<file path="config.mk">
export PLATFORM = asap7
export DESIGN_NAME = testbasic4_reader
export DESIGN_NICKNAME = d
export VERILOG_FILES = /design/src/rtl/testbasic4_reader.sv
export SDC_FILE = /design/constraint.sdc
export NUM_CORES = 1
export LEC_CHECK = 0
export BUFFER_PORTS_ARGS = -buffer_cell BUFx4_ASAP7_75t_R
export CAP_MARGIN = 5
export CELL_PAD_IN_SITES_DETAIL_PLACEMENT = 2
export CELL_PAD_IN_SITES_GLOBAL_PLACEMENT = 2
export CORE_UTILIZATION = 39
export CORNER = TC
export CTS_CLUSTER_DIAMETER = 20
export DETAILED_ROUTE_END_ITERATION = 8
export GPL_TIMING_DRIVEN = 0
export PLACE_DENSITY_LB_ADDON = 0.1
export SETUP_SLACK_MARGIN = 10.0
export SYNTH_ARGS = -nofsm -noshare
export SYNTH_HDL_FRONTEND = slang
export SYNTH_SLANG_ARGS = --single-unit
</file>
<file path="constraint.sdc">
# times in ps, capacitances in fF
create_clock -name clk -period 550 [get_ports clk]
set_input_delay 55 -clock clk [delete_from_list [all_inputs] [get_ports clk]]
set_output_delay 55 -clock clk [all_outputs]
set_load 0.5 [all_outputs]
</file>
<file path="src/rtl/testbasic4_reader.sv">
// Blocking-handshake integer reader: accumulates BLOCK_LEN signed words and publishes sum/overflow/count.
// Optional macro TESTBASIC4_READER_SAT_EN selects saturating accumulation instead of wrap-around.
module testbasic4_reader #(
  parameter int unsigned BLOCK_LEN = 4
) (
  input  logic               clk,
  input  logic               rst,
  input  logic signed [31:0] b_in,
  input  logic               b_in_sync,
  output logic               b_in_notify,
  output logic signed [31:0] sum_out,
  output logic               sum_valid,
  output logic               ovf_out,
  output logic [15:0]        blk_count
);

  localparam logic [1:0] ST_READ    = 2'd0;
  localparam logic [1:0] ST_SETTLE  = 2'd1;
  localparam logic [1:0] ST_PUBLISH = 2'd2;

  logic [1:0]         state_q, state_d;
  logic               notify_q, notify_d;
  logic signed [31:0] acc_q, acc_d;
  logic [15:0]        word_cnt_q, word_cnt_d;
  logic               ovf_acc_q, ovf_acc_d;
  logic signed [31:0] sum_q, sum_d;
  logic               sum_valid_q, sum_valid_d;
  logic               ovf_out_q, ovf_out_d;
  logic [15:0]        blk_count_q, blk_count_d;

  logic signed [31:0] add_sum;
  logic               add_ovf;
  logic [31:0]        next_cnt;
  logic               transfer;

  // Overflow: same-sign operands giving an opposite-sign result.
  function automatic logic add_overflow(input logic signed [31:0] a,
                                        input logic signed [31:0] b,
                                        input logic signed [31:0] s);
    return (a[31] == b[31]) && (s[31] != a[31]);
  endfunction

  function automatic logic signed [31:0] add_word(input logic signed [31:0] a,
                                                  input logic signed [31:0] b);
    logic signed [31:0] s;
    s = a + b;
`ifdef TESTBASIC4_READER_SAT_EN
    if (add_overflow(a, b, s)) begin
      s = a[31] ? 32'sh8000_0000 : 32'sh7FFF_FFFF;
    end
`endif
    return s;
  endfunction

  always_comb begin
    add_sum  = add_word(acc_q, b_in);
    add_ovf  = add_overflow(acc_q, b_in, acc_q + b_in);
    next_cnt = 32'(word_cnt_q) + 32'd1;
    transfer = notify_q && b_in_sync;

    state_d     = state_q;
    notify_d    = notify_q;
    acc_d       = acc_q;
    word_cnt_d  = word_cnt_q;
    ovf_acc_d   = ovf_acc_q;
    sum_d       = sum_q;
    sum_valid_d = 1'b0;
    ovf_out_d   = ovf_out_q;
    blk_count_d = blk_count_q;

    case (state_q)
      ST_READ: begin
        if (transfer) begin
          notify_d = 1'b0;
          if (next_cnt < 32'(BLOCK_LEN)) begin
            acc_d      = add_sum;
            word_cnt_d = word_cnt_q + 16'd1;
            ovf_acc_d  = ovf_acc_q | add_ovf;
            state_d    = ST_SETTLE;
          end else begin
            sum_d       = add_sum;
            ovf_out_d   = ovf_acc_q | add_ovf;
            sum_valid_d = 1'b1;
            blk_count_d = blk_count_q + 16'd1;
            acc_d       = '0;
            word_cnt_d  = '0;
            ovf_acc_d   = 1'b0;
            state_d     = ST_PUBLISH;
          end
        end
      end
      ST_SETTLE: begin
        notify_d = 1'b1;
        state_d  = ST_READ;
      end
      ST_PUBLISH: begin
        notify_d = 1'b1;
        state_d  = ST_READ;
      end
      default: begin
        notify_d = 1'b1;
        state_d  = ST_READ;
      end
    endcase
  end

  always_ff @(posedge clk or posedge rst) begin
    if (rst) begin
      state_q     <= ST_READ;
      notify_q    <= 1'b1;
      acc_q       <= '0;
      word_cnt_q  <= '0;
      ovf_acc_q   <= 1'b0;
      sum_q       <= '0;
      sum_valid_q <= 1'b0;
      ovf_out_q   <= 1'b0;
      blk_count_q <= '0;
    end else begin
      state_q     <= state_d;
      notify_q    <= notify_d;
      acc_q       <= acc_d;
      word_cnt_q  <= word_cnt_d;
      ovf_acc_q   <= ovf_acc_d;
      sum_q       <= sum_d;
      sum_valid_q <= sum_valid_d;
      ovf_out_q   <= ovf_out_d;
      blk_count_q <= blk_count_d;
    end
  end

  assign b_in_notify = notify_q;
  assign sum_out     = sum_q;
  assign sum_valid   = sum_valid_q;
  assign ovf_out     = ovf_out_q;
  assign blk_count   = blk_count_q;

endmodule
</file>
* Word level (Yosys, flattened, before mapping)
Cells that the tools add are included.
** Cells by class
- Add/subtract/negate cells :: 4
- Magnitude comparators :: 1
- Equal/unequal tests :: 3
- Multiplexer cells :: 11
- Bitwise operators :: 2
- Reduce and logical (&&, ||, !) cells :: 5
** Operators with widths (number)
- $add A16 B1 Y16 const B :: 2
- $add A32 B32 Y32 :: 1
- $mux W32 :: 1
- $add A16 B1 Y17 const B :: 1
- $lt A17 B3 Y1 const B :: 1
- $mux W16 :: 1
- $mux W1 :: 6
- $mux W2 :: 3
- $reduce_and A3 Y1 :: 1
- $logic_and A1 B1 Y1 :: 2
- $logic_not A2 Y1 :: 1
- $ne A2 B2 Y1 const B :: 1
- $reduce_and A2 Y1 :: 1
- $eq A1 B1 Y1 :: 1
- $ne A1 B1 Y1 :: 1
- $not A1 Y1 :: 1
- $or A1 B1 Y1 :: 1
** Word-level totals
- Register bits after elaboration :: 102
- Input port bits :: 35
- Word-level logic and storage cells :: 35

* Logic depth before layout (Yosys ltp)
- Depth after elaboration :: 5
- Gate-level depth with buffers :: 12
- Gate-level depth less buffers :: 12

* Worst setup path after synthesis
No wires, ideal clock.
- Kind :: flip-flop to flip-flop
- Start point :: reg acc_q[0]
- End point :: reg sum_q[30], in the netlist sum_out[30]
- Library setup time :: 19.1 ps
- Data arrival time :: 393.5 ps
- Data required time :: 530.9 ps
- Slack :: 137.4 ps
- Cell stages (with the launch flop) :: 13
- Buffers on the path :: 0
- Cells stage by stage :: DFFASRHQNx1 > INVx1 > AND2x2 > FAx1 > MAJx2 > MAJx2 > OAI21x1 > AO221x1 > AO21x1 > AO21x1 > AND4x1 > AO21x1 > AO21x1
** Between the ends
- Cells in the longest elaborated chain, start to end :: 1
** RTL lines
- from (decl) :: RTL line 23 : logic signed [31:0] acc_q, acc_d;
- from (signal assigned) :: RTL line 111 : acc_q <= '0;
- from (signal assigned) :: RTL line 121 : acc_q <= acc_d;
- $add A32 B32 Y32 :: RTL line 46 : s = a + b;
- to (signal assigned) :: RTL line 124 : sum_q <= sum_d;
- to (decl) :: RTL line 26 : logic signed [31:0] sum_q, sum_d;
Every way passes these cells.
A chain may end at the register's enable or synchronous reset.

* Final worst setup path
Same ends and word-level chain as after synthesis.

==> flow_metrics.tcl <==
set metrics [dict create \
    pin_count 86 \
    clock_tree.htree_level_count 3 \
    clk_path_buf_depth 2 \
    cts_setup_buffers 0 \
    drt-total-wl_mm 2.05 \
    cp.required_ps 599 \
    drt_iter0_drc 121 \
    grt.overflow.total 0 \
    syn-cell-area_um2 87.1 \
    coreArea_um2 221 \
    io_buffer_count 85 \
    yosysTopAreaCell "DFFASRHQNx1" \
    cts_sinks 88 \
    grt_max_degree 36 \
    rsz0062_at_grt "false" \
    grt_pass1_wl_mm 3.24 \
    status "complete, no violations" \
    critPathCaptureType "flip-flop" \
    rows 55 \
    yosys_register_bits 88 \
    place_inst 916 \
    track_usage 0.0881 \
    die_w_um 16.9 \
    final_cells 932 \
    clk_pin_slew_ps 29 \
    synth.distinct_cells 34 \
    power_leakage_nw 75.4 \
    ys.flop_type "DFFASRHQNx1" \
    gp_congestion 0.534 \
    path_max_fanout 4 \
    dp_hpwl_mm 1.62 \
    root_buffer "BUFx4" \
    power_w 0.00119 \
    finalSetupViolCount 0 \
    ctsResizeCount 0 \
    ys_seq_area_frac 0.383 \
    die_h_um 16.9 \
    hold_violations 0 \
    wl_per_cell_um 2.19 \
    fp.dieArea_um2 287 \
    fin_util 0.475 \
    syn_avg_cell_area_um2 0.138 \
    slowest_stage "DFFASRHQNx1" \
    cts_tree "built" \
    maxSlewViolCount 0 \
    numCtsBuffers 9 \
    post-route-min-period_ps 464 \
    min_period_over_period 0.844 \
    drcViolationCount 0 \
    drtPass1Iterations 4 \
    antenna_left 0 \
    synth_top_area_frac 0.383 \
    final_nets 853 \
    yosys_warnings 1 \
    drive_above_1_share 0.415 \
    vias 6251 \
    cp_slowest_stage_delay_ps 77 \
    cellPowerDensity_nw_per_um2 11400 \
    viasPerCell 6.71 \
    synthCells 632 \
    max-slew-margin-rel 0.687 \
    holdBufCountCts 0 \
    fin_setup_tns_ps 0 \
    worstSetupStartpointType "flip-flop" \
    crit_arrival_ps 513 \
    cpMostUsedCell "AO21x1" \
    irDropWorstVdd_mv 2.19 \
    critical_path_class "reg -> reg" \
    fin_skew_ps 6.29 \
    grt_pass1_vias 6321 \
    syn2layout_area_growth_pct 20.8 \
    async_flop_share 1.00 \
    cap_violations 0 \
    holdCritPathClass "in -> async" \
    tightest_slew_ps 100 \
    initial_core_util 0.394 \
    crit_chain "INVx1 > AND2x2 > FAx1 > MAJx2 > MAJx2 > OAI21x1 > AO221x1 > AO21x1 > AO21x1 > AND4x1 > AO21x1 > AO21x1" \
    num_antenna_cells 0 \
    max_freq_mhz 2160 \
    ys_top_cells_by_count "INVx1 (105), DFFASRHQNx1 (88), AND2x2 (64), XNOR2x2 (59), AO21x1 (56)" \
    insertion_delay_ps 68 \
    synth_most_common_cell "INVx1" \
    netlist_top_cells_area "DFFASRHQNx1 (38%), XNOR2x2 (11%), AND2x2 (6.4%), AO21x1 (5.6%), INVx1 (5.3%)" \
]
-- cells by family after synthesis --
family / count (synthesis) / synth area share
AO/OA/AOI/OAI: 178 / 0.233
XOR/XNOR: 73 / 0.135
adder cells (fa/ha/maj): 17 / 0.0264
buffers and inverters: 120 / 0.0656
flip-flops: 88 / 0.383
other: 1 / 0.000502
AND/OR/NAND/NOR: 155 / 0.157
-- state kept, by name, indices dropped and copies added, names as in the netlist --
signal       cells
word_cnt_q       2
ovf_acc_q        1
sum_valid        1
sum_out         32
acc_q           32
state_q          2
b_in_notify      1
blk_count       16
ovf_out          1
-- layer usage --
metal,vias to the layer above,GRT usage,routed length [um]
M1,2380,-,-
M2,3572,0.203,858
M3,239,0.188,1040
M4,60,0.0155,100
M5,0,0.0205,49
M6,0,0,0
M7,-,0,0
-- final cells by class --
class                           instances  area (um^2)
Buffer                                 15         1.12
Tie cell                               88         3.85
Sequential cell                        88         33.4
Clock buffer                           11         1.30
Inverter                              105         4.62
Tap cell                              110         3.21
Timing Repair Buffer                   87         9.32
Multi-Input combinational cell        423         48.0
Clock inverter                          5        0.467
Fill cell                            1441          116
-- stage by stage --
step	hold WS [ps]	cell area (um^2)	worst slack (ps)
floorplan	54.3	90.9	137
global placement	55.8	103	29.9
detailed placement	57.3	103	90.9
CTS	6.89	105	85.2
global route	5.63	105	69.7
finish	6.87	105	86.0
-- cells in the final DEF, fill, tap and decap left out, types with 13 or more instances in the layout --
cell and n:
INVx1 104, BUFx4 94, DFFASRHQNx1 88, TIEHIx1 88
AND2x2 64, XNOR2x2 59, AO21x1 56, OA21x2 31
NAND2x1 30, AND3x1 24, OA211x2 21, OAI22x1 20
MAJx2 16, OAI21x1 14, BUFx2 13, OR2x2 13
XOR2x2 13
-- where the power goes --
| group | switching, W | internal [W] |
|---|---|---|
| clock network | 0.0000733 | 0.0000483 |
| registers | 0.0000579 | 0.000287 |
| logic | 0.000328 | 0.000400 |
| total | 0.000460 | 0.000735 |
-- critical path, delay by kind of cell, from the launching register on --
| family | cells | cell delay, ps |
|---|---|---|
| DFF | 1 | 77 |
| buffers and inverters | 1 | 20 |
| and+or+nand+nor | 2 | 58 |
| adders and majority gates | 3 | 99 |
| AOI/OAI and AO/OA | 6 | 189 |
-- path summary, 6_finish.rpt --
check,from,slack [ps],end,cells after the start
setup / recovery,acc_q[0],86,sum_out[30],12
hold / removal,rst,7,blk_count[11],2
setup reg to reg,acc_q[0],86,sum_out[30],12
hold reg to reg,acc_q[17],57,acc_q[17],1
max in group asynchronous,rst,455,b_in_notify,3
min in group clk,b_in_sync,24,b_in_notify,3
Note: power is estimated with default switching activity, not from simulation.
